===== config.mk =====
export PLATFORM = asap7
export DESIGN_NAME = alu_issue
export DESIGN_NICKNAME = d
export VERILOG_FILES = /design/src/rtl/alu_issue.sv
export SDC_FILE = /design/constraint.sdc
export NUM_CORES = 1
export LEC_CHECK = 0
export ABC_CLOCK_PERIOD_IN_PS = 227
export BUFFER_PORTS_ARGS = -buffer_cell BUFx2_ASAP7_75t_R
export CAP_MARGIN = 20
export CORE_ASPECT_RATIO = 2
export CORE_MARGIN = 1
export CORE_UTILIZATION = 35
export CORNER = BC
export DETAILED_ROUTE_END_ITERATION = 8
export GPL_TIMING_DRIVEN = 1
export PLACE_DENSITY = 0.6
export SLEW_MARGIN = 20
export SYNTH_ARGS = -nofsm -noshare
export SYNTH_HDL_FRONTEND = slang
export SYNTH_SLANG_ARGS = --single-unit
export TNS_END_PERCENT = 1

===== constraint.sdc =====
# times in ps, capacitances in fF
create_clock -name clk -period 227 [get_ports clk]
set_clock_uncertainty 5 [all_clocks]
set_input_delay 45.4 -clock clk [delete_from_list [all_inputs] [get_ports clk]]
set_output_delay 45.4 -clock clk [all_outputs]
set_load 3 [all_outputs]

===== src/rtl/alu_issue.sv =====
// RV32I integer-computational issue stage: decodes into ALU operands/operation and presents
// them registered to execute, with a two-entry skid buffer for full throughput.

package common;
    typedef enum logic [3:0] {
        AluAdd, AluSub, AluSll, AluSlt, AluSltu, AluXor, AluSrl, AluSra, AluOr, AluAnd, AluLui
    } alu_operation_type;
endpackage

module alu_issue
    import common::*;
#(
    parameter int unsigned DATA_WIDTH = 32
) (
    input  logic                  clk,
    input  logic                  rst_n,
    input  logic                  in_valid,
    output logic                  in_ready,
    input  logic [31:0]           in_instr,
    input  logic [DATA_WIDTH-1:0] in_pc,
    input  logic [DATA_WIDTH-1:0] in_rs1_data,
    input  logic [DATA_WIDTH-1:0] in_rs2_data,
    output logic                  ex_valid,
    input  logic                  ex_ready,
    output logic [DATA_WIDTH-1:0] ex_a,
    output logic [DATA_WIDTH-1:0] ex_b,
    output alu_operation_type     ex_op,
    output logic [4:0]            ex_rd,
    output logic                  ex_wb_en,
    output logic                  ex_illegal
);

    typedef struct packed {
        logic [DATA_WIDTH-1:0] a;
        logic [DATA_WIDTH-1:0] b;
        alu_operation_type     op;
        logic [4:0]            rd;
        logic                  wb_en;
        logic                  illegal;
    } entry_t;

    typedef enum logic [1:0] {StEmpty, StOne, StTwo} state_e;

    state_e state_q, state_d;
    entry_t out_q, out_d, skid_q, skid_d, dec;

    logic [6:0]            opcode, funct7;
    logic [2:0]            funct3;
    logic [4:0]            rd;
    logic [DATA_WIDTH-1:0] imm_i, shamt_i, shamt_r;
    logic                  is_shift, legal;
    alu_operation_type     base_op, dec_op;
    logic [DATA_WIDTH-1:0] dec_a, dec_b;
    logic                  in_xfer, out_xfer;
    logic                  unused_rs1_idx;

    assign opcode   = in_instr[6:0];
    assign rd       = in_instr[11:7];
    assign funct3   = in_instr[14:12];
    assign funct7   = in_instr[31:25];
    assign imm_i    = {{(DATA_WIDTH-12){in_instr[31]}}, in_instr[31:20]};
    assign shamt_i  = {{(DATA_WIDTH-5){1'b0}}, in_instr[24:20]};
    assign shamt_r  = {{(DATA_WIDTH-5){1'b0}}, in_rs2_data[4:0]};
    assign is_shift = (funct3[1:0] == 2'b01);
    // Register indices are resolved upstream; only the data arrives here.
    assign unused_rs1_idx = ^in_instr[19:15];

    always_comb begin
        base_op = AluAdd;
        unique case (funct3)
            3'b000: base_op = AluAdd;
            3'b001: base_op = AluSll;
            3'b010: base_op = AluSlt;
            3'b011: base_op = AluSltu;
            3'b100: base_op = AluXor;
            3'b101: base_op = AluSrl;
            3'b110: base_op = AluOr;
            3'b111: base_op = AluAnd;
            default: base_op = AluAdd;
        endcase
    end

    always_comb begin
        legal  = 1'b0;
        dec_op = AluAdd;
        dec_a  = in_rs1_data;
        dec_b  = in_rs2_data;
        unique case (opcode)
            7'b0110111: begin
                legal  = 1'b1;
                dec_op = AluLui;
                dec_a  = '0;
                dec_b  = {{(DATA_WIDTH-20){1'b0}}, in_instr[31:12]};
            end
            7'b0010111: begin
                legal = 1'b1;
                dec_a = in_pc;
                dec_b = {in_instr[31:12], 12'b0};
            end
            7'b0010011: begin
                legal  = !is_shift || funct7 == 7'b0000000
                         || (funct3 == 3'b101 && funct7 == 7'b0100000);
                dec_op = (funct3 == 3'b101 && funct7[5]) ? AluSra : base_op;
                dec_b  = is_shift ? shamt_i : imm_i;
            end
            7'b0110011: begin
                dec_b = is_shift ? shamt_r : in_rs2_data;
                if (funct7 == 7'b0000000) begin
                    legal  = 1'b1;
                    dec_op = base_op;
                end else if (funct7 == 7'b0100000 && funct3 == 3'b000) begin
                    legal  = 1'b1;
                    dec_op = AluSub;
                end else if (funct7 == 7'b0100000 && funct3 == 3'b101) begin
                    legal  = 1'b1;
                    dec_op = AluSra;
                end
            end
            default: legal = 1'b0;
        endcase

        dec.a       = legal ? dec_a : '0;
        dec.b       = legal ? dec_b : '0;
        dec.op      = legal ? dec_op : AluAdd;
        dec.rd      = rd;
        dec.wb_en   = legal && (rd != 5'd0);
        dec.illegal = !legal;
    end

    assign ex_valid = (state_q != StEmpty);
    // Derived purely from the state flop so it never depends on ex_ready combinationally.
    assign in_ready = (state_q != StTwo);
    assign in_xfer  = in_valid && in_ready;
    assign out_xfer = ex_valid && ex_ready;

    always_comb begin
        state_d = state_q;
        out_d   = out_q;
        skid_d  = skid_q;
        unique case (state_q)
            StEmpty: begin
                if (in_xfer) begin
                    state_d = StOne;
                    out_d   = dec;
                end
            end
            StOne: begin
                if (in_xfer && out_xfer) begin
                    out_d = dec;
                end else if (in_xfer) begin
                    state_d = StTwo;
                    skid_d  = dec;
                end else if (out_xfer) begin
                    state_d = StEmpty;
                end
            end
            StTwo: begin
                if (out_xfer) begin
                    state_d = StOne;
                    out_d   = skid_q;
                end
            end
            default: state_d = StEmpty;
        endcase
    end

    always_ff @(posedge clk or negedge rst_n) begin
        if (!rst_n) begin
            state_q <= StEmpty;
            out_q   <= '0;
            skid_q  <= '0;
        end else begin
            state_q <= state_d;
            out_q   <= out_d;
            skid_q  <= skid_d;
        end
    end

    assign ex_a       = out_q.a;
    assign ex_b       = out_q.b;
    assign ex_op      = out_q.op;
    assign ex_rd      = out_q.rd;
    assign ex_wb_en   = out_q.wb_en;
    assign ex_illegal = out_q.illegal;

endmodule


===== asap7_excerpts/config.mk =====
# From asap7/config.mk (excerpt)
# The design's config.mk overrides what is set with ?=.
export DONT_USE_CELLS          = *x1p*_ASAP7* *xp*_ASAP7*
export DONT_USE_CELLS          += SDF* ICG*
export IO_PLACER_H             ?= M4
export IO_PLACER_V             ?= M5
export MIN_ROUTING_LAYER       ?= M2
export MIN_CLK_ROUTING_LAYER   ?= M4
export MAX_ROUTING_LAYER       ?= M7

===== asap7_excerpts/tech.lef =====
# From asap7/lef/asap7_tech_1x_201209.lef (excerpt)
LAYER M2
  TYPE ROUTING ;
  DIRECTION HORIZONTAL ;
  WIDTH 0.018 ;
  PITCH 0.045 0.036 ;
END M2
LAYER M3
  TYPE ROUTING ;
  DIRECTION VERTICAL ;
  PITCH 0.036 ;
  WIDTH 0.018 ;
END M3
LAYER M4
  TYPE ROUTING ;
  DIRECTION HORIZONTAL ;
  PITCH 0.048 ;
  WIDTH 0.024 ;
END M4
LAYER M5
  TYPE ROUTING ;
  DIRECTION VERTICAL ;
  PITCH 0.048 ;
  WIDTH 0.024 ;
END M5
LAYER M6
  TYPE ROUTING ;
  DIRECTION HORIZONTAL ;
  PITCH 0.064 ;
  WIDTH 0.032 ;
END M6
LAYER M7
  TYPE ROUTING ;
  DIRECTION VERTICAL ;
  PITCH 0.064 ;
  WIDTH 0.032 ;
  TYPE ROUTING ;
  DIRECTION VERTICAL ;
END M7
# From asap7/lef/asap7sc7p5t_28_R_1x_220121a.lef (excerpt)
SITE asap7sc7p5t
  CLASS CORE ;
  SIZE 0.054 BY 0.270 ;
END asap7sc7p5t

===== asap7_excerpts/setRC.tcl =====
# From asap7/setRC.tcl (excerpt)
# kohm/um and fF/um, for estimates until the routed wires are extracted.
set_layer_rc -layer M2 -resistance 4.62311E-02 -capacitance 1.84542E-01
set_layer_rc -layer M3 -resistance 3.63251E-02 -capacitance 1.53955E-01
set_layer_rc -layer M4 -resistance 2.03083E-02 -capacitance 1.89434E-01
set_layer_rc -layer M5 -resistance 1.93005E-02 -capacitance 1.71593E-01
set_layer_rc -layer M6 -resistance 1.18619E-02 -capacitance 1.76146E-01
set_layer_rc -layer M7 -resistance 1.25311E-02 -capacitance 1.47030E-01
set_wire_rc -signal -resistance 3.23151E-02 -capacitance 1.73323E-01
set_wire_rc -clock -resistance 5.13971E-02 -capacitance 1.44549E-01

===== asap7_excerpts/cells.lib =====
/* Excerpt of the cell library that the flow read, with its values unchanged. Cells: for some kinds
   of gate, the type with the most instances after synthesis (run 1). Some cells of the worst setup
   path after layout (run 1) are included. Some of that path's arcs have their delay table, with
   only the index points near the path's slews and loads. Where several tables fit an arc's edges,
   the slowest sets its delay; tables that set no delay on this path are left out. Further tables
   are examples, with their first few index points only. Units and nominal conditions, the same in
   each file, are given once. Everything else is left out. */
/* asap7/lib/NLDM/asap7sc7p5t_AO_RVT_FF_nldm_211120.lib.gz */
library (asap7sc7p5t_AO_RVT_FF_nldm_211120) {
  delay_model : table_lookup;
  capacitive_load_unit (1,ff);
  leakage_power_unit : "1pW";
  time_unit : "1ps";
  voltage_unit : "1V";
  nom_temperature : 0;
  nom_voltage : 0.77;
  operating_conditions (PVT_0P77V_0C) {
    process : 1;
    temperature : 0;
    voltage : 0.77;
  }
  lu_table_template (delay_template_7x7_x1) {
    variable_1 : input_net_transition;
    variable_2 : total_output_net_capacitance;
  }
  cell (AO21x1_ASAP7_75t_R) {
    area : 0.08748;
    leakage_power () {
      value : 82.0151;
    }
    pin (Y) {
      direction : output;
      function : "(A1 * A2) + (B)";
      max_capacitance : 46.08;
    }
    pin (A1) {
      direction : input;
      capacitance : 0.620008;
    }
    pin (A2) {
      direction : input;
      capacitance : 0.634173;
    }
    pin (B) {
      direction : input;
      capacitance : 0.634463;
    }
  }
  cell (AO221x1_ASAP7_75t_R) {
    area : 0.1458;
    pin (Y) {
      direction : output;
      function : "(A1 * A2) + (B1 * B2) + (C)";
      max_capacitance : 46.08;
      timing () {
        related_pin : "C";
        timing_sense : positive_unate;
        timing_type : combinational;
        when : "(A1 * !A2 * B1 * !B2)";
        cell_fall (delay_template_7x7_x1) {
          index_1 ("5, 10");
          index_2 ("0.72, 1.44");
          values ( \
            "20.9785, 23.5442", \
            "22.1031, 24.6781" \
          );
        }
      }
    }
    pin (A1) {
      direction : input;
      capacitance : 0.524398;
    }
    pin (A2) {
      direction : input;
      capacitance : 0.490212;
    }
    pin (B1) {
      direction : input;
      capacitance : 0.570435;
    }
    pin (B2) {
      direction : input;
      capacitance : 0.537586;
    }
    pin (C) {
      direction : input;
      capacitance : 0.534412;
    }
  }
}
/* asap7/lib/NLDM/asap7sc7p5t_INVBUF_RVT_FF_nldm_220122.lib.gz */
library (asap7sc7p5t_INVBUF_RVT_FF_nldm_211120) {
  lu_table_template (delay_template_7x7_x1) {
    variable_1 : input_net_transition;
    variable_2 : total_output_net_capacitance;
  }
  cell (BUFx10_ASAP7_75t_R) {
    area : 0.20412;
    pin (Y) {
      direction : output;
      function : "A";
      max_capacitance : 368.64;
      timing () {
        related_pin : "A";
        timing_sense : positive_unate;
        timing_type : combinational;
        cell_fall (delay_template_7x7_x1) {
          index_1 ("10, 20");
          index_2 ("23.04, 46.08, 92.16");
          values ( \
            "23.202, 29.4263, 41.002", \
            "26.5795, 32.8028, 44.3868" \
          );
        }
      }
    }
    pin (A) {
      direction : input;
      capacitance : 1.3354;
    }
  }
  cell (BUFx2_ASAP7_75t_R) {
    area : 0.0729;
    leakage_power () {
      value : 86.9786;
    }
    pin (Y) {
      direction : output;
      function : "A";
      max_capacitance : 92.16;
    }
    pin (A) {
      direction : input;
      capacitance : 0.577042;
    }
  }
  cell (BUFx3_ASAP7_75t_R) {
    area : 0.08748;
    pin (Y) {
      direction : output;
      function : "A";
      max_capacitance : 92.16;
      timing () {
        related_pin : "A";
        timing_sense : positive_unate;
        timing_type : combinational;
        cell_fall (delay_template_7x7_x1) {
          index_1 ("20, 40, 80");
          index_2 ("2.88, 5.76");
          values ( \
            "18.4813, 21.196", \
            "23.1935, 26.0286", \
            "29.7985, 32.795" \
          );
        }
      }
    }
    pin (A) {
      direction : input;
      capacitance : 0.693513;
    }
  }
  cell (INVx1_ASAP7_75t_R) {
    area : 0.04374;
    leakage_power () {
      value : 32.6162;
    }
    pin (Y) {
      direction : output;
      function : "!A";
      max_capacitance : 46.08;
    }
    pin (A) {
      direction : input;
      capacitance : 0.683716;
    }
  }
}
/* asap7/lib/NLDM/asap7sc7p5t_SIMPLE_RVT_FF_nldm_211120.lib.gz */
library (asap7sc7p5t_SIMPLE_RVT_FF_nldm_250407) {
  lu_table_template (delay_template_7x7) {
    variable_1 : input_net_transition;
    variable_2 : total_output_net_capacitance;
  }
  cell (AND2x4_ASAP7_75t_R) {
    area : 0.1458;
    pin (Y) {
      direction : output;
      function : "(A * B)";
      max_capacitance : 184.32;
      timing () {
        related_pin : "B";
        timing_sense : positive_unate;
        timing_type : combinational;
        cell_fall (delay_template_7x7) {
          index_1 ("5, 10, 20");
          index_2 ("2.88, 5.76, 11.52");
          values ( \
            "13.4097, 15.6306, 19.4285", \
            "15.0591, 17.2763, 21.0805", \
            "18.1853, 20.4022, 24.2237" \
          );
        }
      }
    }
    pin (A) {
      direction : input;
      capacitance : 1.12829;
    }
    pin (B) {
      direction : input;
      capacitance : 1.0873;
    }
  }
  cell (AND3x1_ASAP7_75t_R) {
    area : 0.08748;
    cell_leakage_power : 64.4823;
    leakage_power () {
      value : 64.4823;
    }
    pin (Y) {
      direction : output;
      function : "(A * B * C)";
      max_capacitance : 46.08;
    }
    pin (A) {
      direction : input;
      capacitance : 0.653322;
    }
    pin (B) {
      direction : input;
      capacitance : 0.612447;
    }
    pin (C) {
      direction : input;
      capacitance : 0.645417;
    }
  }
  cell (OR2x6_ASAP7_75t_R) {
    area : 0.17496;
    pin (Y) {
      direction : output;
      function : "(A) + (B)";
      max_capacitance : 184.32;
      timing () {
        related_pin : "B";
        timing_sense : positive_unate;
        timing_type : combinational;
        cell_fall (delay_template_7x7) {
          index_1 ("10, 20, 40");
          index_2 ("2.88, 5.76");
          values ( \
            "19.5842, 21.6025", \
            "21.9088, 23.9224", \
            "25.7401, 27.8116" \
          );
        }
      }
    }
    pin (A) {
      direction : input;
      capacitance : 1.11296;
    }
    pin (B) {
      direction : input;
      capacitance : 1.10821;
    }
  }
}
/* asap7/lib/NLDM/asap7sc7p5t_SEQ_RVT_FF_nldm_220123.lib */
library (asap7sc7p5t_SEQ_RVT_FF_nldm_220123) {
  lu_table_template (delay_template_7x7) {
    variable_1 : input_net_transition;
    variable_2 : total_output_net_capacitance;
  }
  power_lut_template (passive_power_template_7x1) {
    variable_1 : input_transition_time;
  }
  cell (DFFASRHQNx1_ASAP7_75t_R) {
    area : 0.37908;
    leakage_power () {
      value : 190.671;
    }
    pin (QN) {
      direction : output;
      function : "IQN";
      max_capacitance : 46.08;
      timing () {
        related_pin : "CLK";
        timing_sense : non_unate;
        timing_type : rising_edge;
        cell_fall (delay_template_7x7) {
          index_1 ("10, 20, 40");
          index_2 ("1.44, 2.88, 5.76");
          values ( \
            "41.9779, 48.2945, 57.9249", \
            "44.7739, 51.0991, 60.73", \
            "48.9207, 55.2367, 64.8754" \
          );
        }
      }
    }
    pin (CLK) {
      direction : input;
      capacitance : 0.503152;
      internal_power () {
        when : "(!D * !RESETN * !SETN * !QN)";
        rise_power (passive_power_template_7x1) {
          index_1 ("5, 10");
          values ( \
            "0.3345, 0.32966" \
          );
        }
      }
    }
    pin (D) {
      direction : input;
      capacitance : 0.623429;
    }
    pin (RESETN) {
      direction : input;
      capacitance : 0.802909;
    }
    pin (SETN) {
      direction : input;
      capacitance : 1.16446;
    }
    ff (IQN,IQNN) {
      clear : "!SETN";
      clocked_on : "CLK";
      next_state : "!D";
      preset : "!RESETN";
    }
  }
}

[Yosys cells after proc, flatten, opt, wreduce, memory -nomap -nowiden]
Memories as Yosys holds them, arrays and structs flattened.
Cells that the tools add are included.
Word-level totals
  register bits after elaboration: 152
  output and inout port bits: 77
  logic and storage cells: 77
  ROM bits: 32
  input port bits: 132
  memories kept: 1
Memory list
  (name not given): words 8, bits a word 4, read ports 1, clocked after Yosys merged registers in 0, write ports 0, line 70  | unique case (funct3)
Operators by class
  multiplexer cells: 26
  eq/ne operators: 15
  bitwise gates (word level): 1
  reductions and logical operators: 21
Operators by type and width (count)
  75-bit 2-to-1 mux: 3
  75-bit one-hot mux with 3 select lines: 1
  32-bit 2-to-1 mux: 4
  32-bit one-hot mux with 4 select lines: 1
  32-bit one-hot mux with 2 select lines: 1
  7-bit by 6-bit == test with 1-bit output (second input constant): 3
  7-bit by 5-bit == test with 1-bit output (second input constant): 2
  4-bit 2-to-1 mux: 3
  4-bit one-hot mux with 3 select lines: 1
  2-bit 2-to-1 mux: 5
  2-bit != test (second input constant): 5
  4-bit AND reduction: 2
  1-bit logical AND: 7
  7-bit zero test: 1
  3-bit 2-to-1 mux: 2
  2-bit one-hot mux with 3 select lines: 1
  5-bit nonzero test: 1
  2-bit by 1-bit == test with 1-bit output (second input constant): 2
  3-bit == test (second input constant): 1
  3-bit zero test: 1
  1-bit 2-to-1 mux: 3
  3-bit != test (second input constant): 1
  1-bit one-hot mux with 3 select lines: 1
  3-bit AND reduction: 1
  other kinds (8): 10

[Depth between registers and ports, before layout]
Gate-level depths: netlist (run 1).
  word-level depth: 9
  depth in mapped cells: 9
  gate-level depth less buffers: 6

[Worst setup path before layout (run 1)]
No wires, ideal clock.
  kind: input-to-reg
  from: in in_instr[0]
  to: reg skid_q[61] in the netlist's numbering
  stages: 8
  arrival time: 203.1 ps
  setup time: 14.8 ps
  required time: 207.2 ps
  buffers on the path: 2
  path slack: 4.1 ps
  path through: AND2x4 > AND5x2 > OA211x2 > OR2x2 > BUFx6f > BUFx3 > AND3x1 > AO21x1
On the way
  cells in the longest elaborated chain, start to end: 4
  elaborated cells on any way between the ends: 8
  classes of those cells: eq/ne: 4; mux: 3; reduce/logical: 1
Ends and longest elaborated chain
  start: declaration: line 19  | input logic [31:0] in_instr,
  7-bit by 5-bit == test with 1-bit output or 7-bit by 6-bit == test with 1-bit output (tied branches): line 88  | unique case (opcode)
  2-bit OR reduction (no line)
  1-bit one-hot mux with 3 select lines: line 88
  32-bit 2-to-1 mux (*): line 122  | dec.a = legal ? dec_a : '0;
  end signal: assignment: line 175  | skid_q <= skid_d;
  end: declaration: line 45  | entry_t out_q, out_d, skid_q, skid_d, dec;
Every way passes the cells marked *; elsewhere a longest branch is shown, timed or not.
A chain may end at the register's enable or synchronous reset.

[Worst setup path after layout (run 1)]
  from: reg state_q[1]
  to: reg out_q, in the netlist ex_a[2]
On the way
  cells in the longest elaborated chain, start to end: 5
  elaborated cells on any way between the ends: 14
  classes of those cells: eq/ne: 6; mux: 1; reduce/logical: 7
Ends and longest elaborated chain
  start: declaration: line 44  | state_e state_q, state_d;
  start signal: assignment: line 169  | state_q <= StEmpty;
  start signal: assignment: line 173  | state_q <= state_d;
  2-bit != test or 2-bit nonzero test (tied branches): line 132, 130
  1-bit logical AND (on tied branches): line 133, 134
  1-bit logical AND: line 148  | if (in_xfer && out_xfer) begin
  2-bit != test (no line)
  4-bit AND reduction (no line)
  end signal: assignment: line 174  | out_q <= out_d;
  end: declaration: line 45
Parallel ways exist; a longest one is shown, timed or not.

[Cells and area after synthesis (run 1), for the excerpt's cell types]
Cells by type
  INVx1: count 153, total area 6.692 sq um
  DFFASRHQNx1: count 152, total area 57.620 sq um
  AND3x1: count 106, total area 9.273 sq um
  AO21x1: count 91, total area 7.961 sq um
  AO221x1: count 78, total area 11.372 sq um
  BUFx2: count 65, total area 4.738 sq um
  AND2x4: count 11, total area 1.604 sq um
  BUFx3: count 7, total area 0.612 sq um
  types not in the excerpt (24): count 243, total area 26.244 sq um
  all cells: count 906, total area 126.117 sq um

[Worst setup path after layout (run 1), arc by arc]
With extracted wires. A load is pins plus wire; the timer also models wire resistance, so a delay can differ from the table's value at that load.
Launch
  kind: reg-to-reg
  clock arrival at the launching flip-flop: 60.6 ps
Arc by arc
  DFFASRHQNx1: pins CLK -> QN, edges rise -> fall, wire delay to the input 0.0 ps, input transition 10.8 ps, fanout 2, load capacitance 2.57 fF, arc delay 47.0 ps, output arrival 107.6 ps
  BUFx3: pins A -> Y, edges fall -> fall, wire delay to the input 0.3 ps, input transition 25.8 ps, fanout 3, load capacitance 3.18 fF, arc delay 20.0 ps, output arrival 127.8 ps
  AND2x4: pins A -> Y, edges fall -> fall, wire delay to the input 0.5 ps, input transition 9.6 ps, fanout 6, load capacitance 7.23 fF, arc delay 18.1 ps, output arrival 146.5 ps
  AND2x4: pins B -> Y, edges fall -> fall, wire delay to the input 1.6 ps, input transition 14.5 ps, fanout 5, load capacitance 6.27 fF, arc delay 18.8 ps, output arrival 166.8 ps
  OR2x6: pins B -> Y, edges fall -> fall, wire delay to the input 0.4 ps, input transition 11.8 ps, fanout 3, load capacitance 4.51 fF, arc delay 20.9 ps, output arrival 188.2 ps
  BUFx10: pins A -> Y, edges fall -> fall, wire delay to the input 0.7 ps, input transition 10.2 ps, fanout 32, load capacitance 28.59 fF, arc delay 20.0 ps, output arrival 208.8 ps
  AND3x1: pins C -> Y, edges fall -> fall, wire delay to the input 17.1 ps, input transition 56.4 ps, fanout 1, load capacitance 0.69 fF, arc delay 22.2 ps, output arrival 248.1 ps
  AO221x1: pins C -> Y, edges fall -> fall, wire delay to the input 0.1 ps, input transition 7.6 ps, fanout 1, load capacitance 0.88 fF, arc delay 22.1 ps, output arrival 270.2 ps
At the end point
  arrival time: 270.3 ps
  required time: 274.3 ps
  path slack: 4.0 ps

==> results of run 1 <==
## flip-flops by register name, summed over array words and instances, names as in the netlist
register    flops
ex_a           32
ex_illegal      1
skid_q         75
ex_op           4
ex_b           32
state_q         2
ex_wb_en        1
ex_rd           5
## metal layers
| metal | vias to the layer above | GRT usage (%) | share of wire, % | wire length, um |
|---|---|---|---|---|
| M5 | 0 | 2.875 | 3.5 | 125 |
| M2 | 5826 | 19.09 | 34 | 1214 |
| M1 | 3765 | - | - | - |
| M6 | 0 | 0 | 0 | 0 |
| M4 | 106 | 2.949 | 8.3 | 298 |
| M7 | - | 0 | 0 | 0 |
| M3 | 661 | 22.21 | 55 | 1966 |
## cell type report
type	instances	share of cell area (%)
flip-flops and latches	152	35.02
multi-input cells	522	33.92
repair buffers	292	14.84
inverters	153	4.094
tie cells	152	4.041
well taps	198	3.509
clock buffers	19	3.376
clock inverters	13	1.196
## through the flow
stage / hold slack [ps] / worst slack, ps
final: 6.338 / 4.007
after global routing: 3.407 / 0.4603
after CTS: 4.348 / 2.004
after detailed placement: 34.38 / -23.51
after global placement: 34.24 / -21.50
after floorplan: 23.50 / 4.146
## cell families (layout without fill, tap and decap cells)
group           count (synthesis)  in the layout  synth area share (%)
other cells                     1            152               0.03468
buf+inv                       231            477                 10.34
flops                         152            152                 45.69
compound gates                282            282                 26.20
simple gates                  239            239                 17.62
xor+xnor                        1              1                0.1272
## worst min-delay path, stage by stage
cell               delay [ps]
BUFx2_ASAP7_75t_R          10
BUFx2_ASAP7_75t_R          11
BUFx3_ASAP7_75t_R          21
## cell usage in the layout, fill, tap and decap left out, drive strengths merged, types with 10 or more instances in the layout
cell type	instances
BUF	311
INV	163
DFFASRHQN	152
TIEHI	152
AND3	106
AO21	91
AND2	86
AO221	78
AO22	50
OA21	32
NAND2	12
NOR2	11
OA211	10
AND4	10
## power by group through the flow
| stage | sequential (W) | clock, W | combinational, W |
|---|---|---|---|
| 5_1_grt | 0.000817 | 0.00130 | 0.000654 |
| 3_5_place_dp | 0.000830 | 0 | 0.000602 |
| 6_report | 0.000814 | 0.00126 | 0.000624 |
| 4_1_cts | 0.000814 | 0.00127 | 0.000622 |
| 2_1_floorplan | 0.000823 | 0 | 0.000403 |
| 3_3_place_gp | 0.000829 | 0 | 0.000602 |
## worst paths after layout
check,startpoint,to,slack [ps],depth (start not counted)
setup / recovery,state_q[1],ex_a[2],4,7
hold / removal,rst_n,ex_a[16],6,3
setup reg to reg,state_q[1],ex_a[2],4,7
hold reg to reg,skid_q[9],skid_q[9],34,1
max in group asynchronous,rst_n,skid_q[21],152,4
min in group clk,in_instr[11],skid_q[6],7,3
## what timing repair did
item,in CTS,in global routing
pin swaps,0,1
hold endpoints to repair,28,0
hold buffers,11,0
gates cloned,0,0
setup buffers,4,1
setup endpoints to repair,1,39
gates resized for setup,9,4
==> results.cfg, run 1 <==
[finish]
finish.cell_count_without_fillers = 1501
nets = 1422
antennaDiodeCount = 0
seqCellArea_um2 = 57.62
final_area_um2 = 164.5
fillCellCount = 1858
layout-drive-gt1-share_pct = 35.69
finish.utilization_pct = 45.96
multi_input_comb_area_um2 = 55.80
syn_to_layout_area_delta_pct = 30.45

[sta]
relative_slew_margins_pct = 74.31
fin_tns_setup_ps = 0
timing.final.crit_share_pct = 98.23
final_setup_viols = 0
worst_slew_pin_slew_ps = 82.22
finalHoldViolCount = 0
rsz0062_at_grt = no
max_slew_violations = 0
finalCriticalPeriod_ps = 223.0
clock.fmax_mhz = 4484

[synth]
syn_area_per_cell_um2 = 0.1392
netlist.top_cell.by_area = DFFASRHQNx1_ASAP7_75t_R
proportion_of_netlist_area_held_by_the_largest_area_contributor_pct = 45.69
synth-async-reset-ratio_pct = 100.0
synth.cell_area_um2 = 126.1
ys_warn_count = 1
netlist_top_cells_area = DFFASRHQNx1_ASAP7_75t_R 46%, AO221x1_ASAP7_75t_R 9.0%, AND3x1_ASAP7_75t_R 7.4%
synth_common_cells = 153 x INVx1_ASAP7_75t_R, 152 x DFFASRHQNx1_ASAP7_75t_R, 106 x AND3x1_ASAP7_75t_R
most_instantiated_flip_flop_cell_in_the_synthesis_netlist = DFFASRHQNx1_ASAP7_75t_R
synth.yosys.seq_area_share_pct = 45.69
synthCells = 906
synth_cell_type_count = 32
synth_most_common_cell = INVx1_ASAP7_75t_R
postSynthRegisterBits = 152

[power_and_ir_drop]
logic_pwr_share_pct = 23.2
leakage_component_of_the_power_nw = 86.83
netSwitchingPower_w = 0.0009201
power_per_cell_area_nw_per_um2 = 16370
power.switching_fraction_pct = 34.17
max-vdd-ir-drop_v = 0.007291
power_frac_seq_pct = 30.2
total_design_power_w = 0.002693
cellInternalPower_w = 0.001773
power.clock.fraction_pct = 46.6

[die]
die_width_um = 15.42
die_boundary_height_um = 28.84
row_count = 99
initial_core_util_pct = 35.23
io-pin-count = 209
core_area_um2 = 358.0
die_area_um2 = 444.8

[placed_design]
io_buffer_count = 208
place.detailed.hpwl_um = 2681
dpl.cell_count = 1454
gpl.final_weighted_congestion = 0.5679
postPlaceCellArea_um2 = 155.4

[clock_network]
clk_pin_slew_ps = 11
cts_htree_levels = 4
cts_sinks = 152
cts_tree = done
number_of_buffers_added_by_the_clock_tree_synthesis_step = 17
cts.root.buffer_cell = BUFx8_ASAP7_75t_R
worst_skew_pair.late_latency_ps = 61
cts-root-to-sink-buffers = 2

[detailed_routing]
remaining_drc_errors = 0
first_pass_iters = 4
wl_per_cell_um = 2.401
drt_iter0_markers = 301
postRouteWirelength_um = 3604
ant_nets = 0
drt-vias-per-instance = 6.901
dr_total_vias = 10358

[worst_setup_path]
critPathCaptureType = flip-flop
timing.setup.critical_path_class = reg -> reg
path_buf_inv = 2
cpLargestDelayFamily = simple AND/OR/NAND/NOR gates
worst_path_max_delay_cell = DFFASRHQNx1_ASAP7_75t_R
critical_path_required_ps = 274
max_fanout_on_critical_path = 32
cp-start-kind = flip-flop
critical_path.cell_chain = BUFx3, AND2x4, AND2x4, OR2x6, BUFx10, AND3x1, AO221x1
slowest_delay_ps = 47
crit_path_frequent_cell = AND2x4_ASAP7_75t_R
wp_data_arrival_ps = 270

[job]
maxCapViolCount = 0

[global_routing]
global_route.overflow_total = 0
grt_start_max_net_pins = 61
first_global_vias = 9472
wire_length_of_the_first_global_routing_pass_um = 5405
gr-usage-all-layers_pct = 9.745

[run_status]
run_status = finished, final reports clean

[hold_path]
hold_path_class = in -> async
Note: power is estimated with default switching activity, not from simulation.
==> run 2, diff against run 1 <==
- ABC_CLOCK_PERIOD_IN_PS: 227 -> 240
- PLACE_DENSITY: 0.6 -> 0.58
- clock period: 227 -> 240 ps (I/O delays scaled with it)
==> results.cfg, run 2 (synthesis results as in run 1) <==
[detailed_routing]
dr_total_vias = 10200
remaining_drc_errors = 0
postRouteWirelength_um = 3539
ant_nets = 0
drt-vias-per-instance = 6.836
route.m4.wl_um = 286
wl_m2_um = 1255
wl_per_cell_um = 2.372
drt_iter0_markers = 367
dr_wl_m3_um = 1906
first_pass_iters = 4

[global_routing]
grt.busiest_layer = M3
grt.m3_usage_pct = 21.60
first_global_vias = 9392
grt_use_m2_pct = 19.52
use_m4_pct = 2.940
grt_start_max_net_pins = 70
global_route.overflow_total = 0
gr-usage-all-layers_pct = 9.597
wire_length_of_the_first_global_routing_pass_um = 5347

[finish]
max_flop_register = skid_q
most_common_library_cell_in_the_layout_ignoring_fill_and_taps = BUFx2_ASAP7_75t_R
layout-drive-gt1-share_pct = 35.16
syn_to_layout_area_delta_pct = 29.47
nets = 1414
finish.cell_count_without_fillers = 1492
antennaDiodeCount = 0
finish.utilization_pct = 45.61
layout_common_cells = 213 x BUFx2_ASAP7_75t_R, 152 x INVx1_ASAP7_75t_R, 152 x DFFASRHQNx1_ASAP7_75t_R, 152 x TIEHIx1_ASAP7_75t_R, 106 x AND3x1_ASAP7_75t_R
largest_register_ff_count = 75

[worst_setup_path]
slowest_delay_ps = 48
cp-start-kind = flip-flop
worst_path_max_delay_cell = DFFASRHQNx1_ASAP7_75t_R
max_fanout_on_critical_path = 4
timing.setup.critical_path_class = reg -> out
critPathCaptureType = output pin
wp_data_arrival_ps = 178
critical_path.cell_chain = INVx1, AND2x2, INVx2, BUFx6f, BUFx2
critical_path_required_ps = 187

[die]
die_width_um = 15.42
row_count = 99
io-pin-count = 209
initial_core_util_pct = 35.23
core_area_um2 = 358.0
die_boundary_height_um = 28.84
die_area_um2 = 444.8

[clock_network]
cts-root-to-sink-buffers = 2
clk_pin_slew_ps = 10
worst_skew_pair.late_latency_ps = 62
cts_tree = done
number_of_buffers_added_by_the_clock_tree_synthesis_step = 17
cts_sinks = 152
cts_htree_levels = 4
cts.root.buffer_cell = BUFx8_ASAP7_75t_R

[run_status]
run_status = finished, final reports clean

[placed_design]
io_buffer_count = 208
place.detailed.hpwl_um = 2592
gpl.final_weighted_congestion = 0.5504
detailedPlace.worstSlack_ps = -18.02
dpl.cell_count = 1452

[job]
maxCapViolCount = 0

[power_and_ir_drop]
power_per_cell_area_nw_per_um2 = 15510
max-vdd-ir-drop_v = 0.007457
leakage_component_of_the_power_nw = 86.72

[sta]
relative_slew_margins_pct = 68.47
rsz0062_at_grt = no
setup_slack_ps = 9.276
finalCriticalPeriod_ps = 230.7
finalHoldViolCount = 0
clock.fmax_mhz = 4334
timing.final.crit_share_pct = 96.14
fin_tns_setup_ps = 0
worst_slew_pin_slew_ps = 100.9
final_setup_viols = 0
max_slew_violations = 0

[hold_path]
hold_path_class = in -> async
==> run 2: cell count changes in the layout (fill, tap and decap cells not counted), sizes merged <==
cell / change
BUF: -8
INV: +2
CKINVDC: -3
==> run 2: final timing paths <==
path / from / endpoint / slack, ps / depth (start not counted)
setup / recovery: state_q[1] / in_ready / 9 / 5
hold / removal: rst_n / skid_q[62] / 1 / 2
max in group asynchronous: rst_n / skid_q[1] / 155 / 3
setup reg to reg: state_q[1] / ex_a[4] / 21 / 6
min in group clk: in_instr[10] / skid_q[5] / 2 / 2
hold reg to reg: ex_op[2] / ex_op[2] / 34 / 1
==> run 2: worst max-delay path, delay by kind of cell (launching register included) <==
kind,cells,cell delay (ps)
buffers and inverters,4,51
and+or+nand+nor,1,19
DFF,1,48
==> run 2: layout make-up <==
cell class / instances / area (um^2)
tie cells: 152 / 6.648
well taps: 198 / 5.774
clock inverters: 12 / 1.094
flip-flops and latches: 152 / 57.62
clock buffers: 19 / 5.774
multi-input cells: 522 / 55.54
inverters: 153 / 6.707
fillers: 1895 / 194.7
repair buffers: 284 / 24.13
==> run 2: per-stage QoR <==
stage / power (W) / hold slack [ps] / area, um^2
final: 0.002533 / 0.9935 / 163.3
after floorplan: 0.001159 / 26.10 / 132.7
after global routing: 0.002608 / 0.2283 / 163.3
after global placement: 0.001349 / 33.83 / 155.6
after detailed placement: 0.001350 / 34.22 / 155.6
after CTS: 0.002547 / 0.1855 / 163.2
==> run 2: layer usage <==
layer  up-vias  share of wire (%)
M1        3748                  -
M2        5752                 35
M3         611                 54
M4          89                8.1
M5           0                2.5
M6           0                  0
M7           -                  0
==> run 2: repair_timing <==
| action | CTS | global route |
|---|---|---|
| pin swaps | 0 | 0 |
| endpoints found under the hold margin | 25 | 0 |
| setup buffers | 2 | 1 |
| gates resized for setup | 2 | 1 |
| hold buffers | 6 | 0 |
| endpoints found under the setup margin | 1 | 1 |
| gates cloned | 0 | 0 |
==> run 2: report_power, final <==
part	total, W	internal (W)	switching [W]	leakage [nW]
Clock	0.00119	0.000725	0.000466	6.66
Combinational	0.000573	0.000238	0.000335	64.4
Sequential	0.000770	0.000726	0.0000439	15.7
Total	0.00253	0.00169	0.000845	86.7
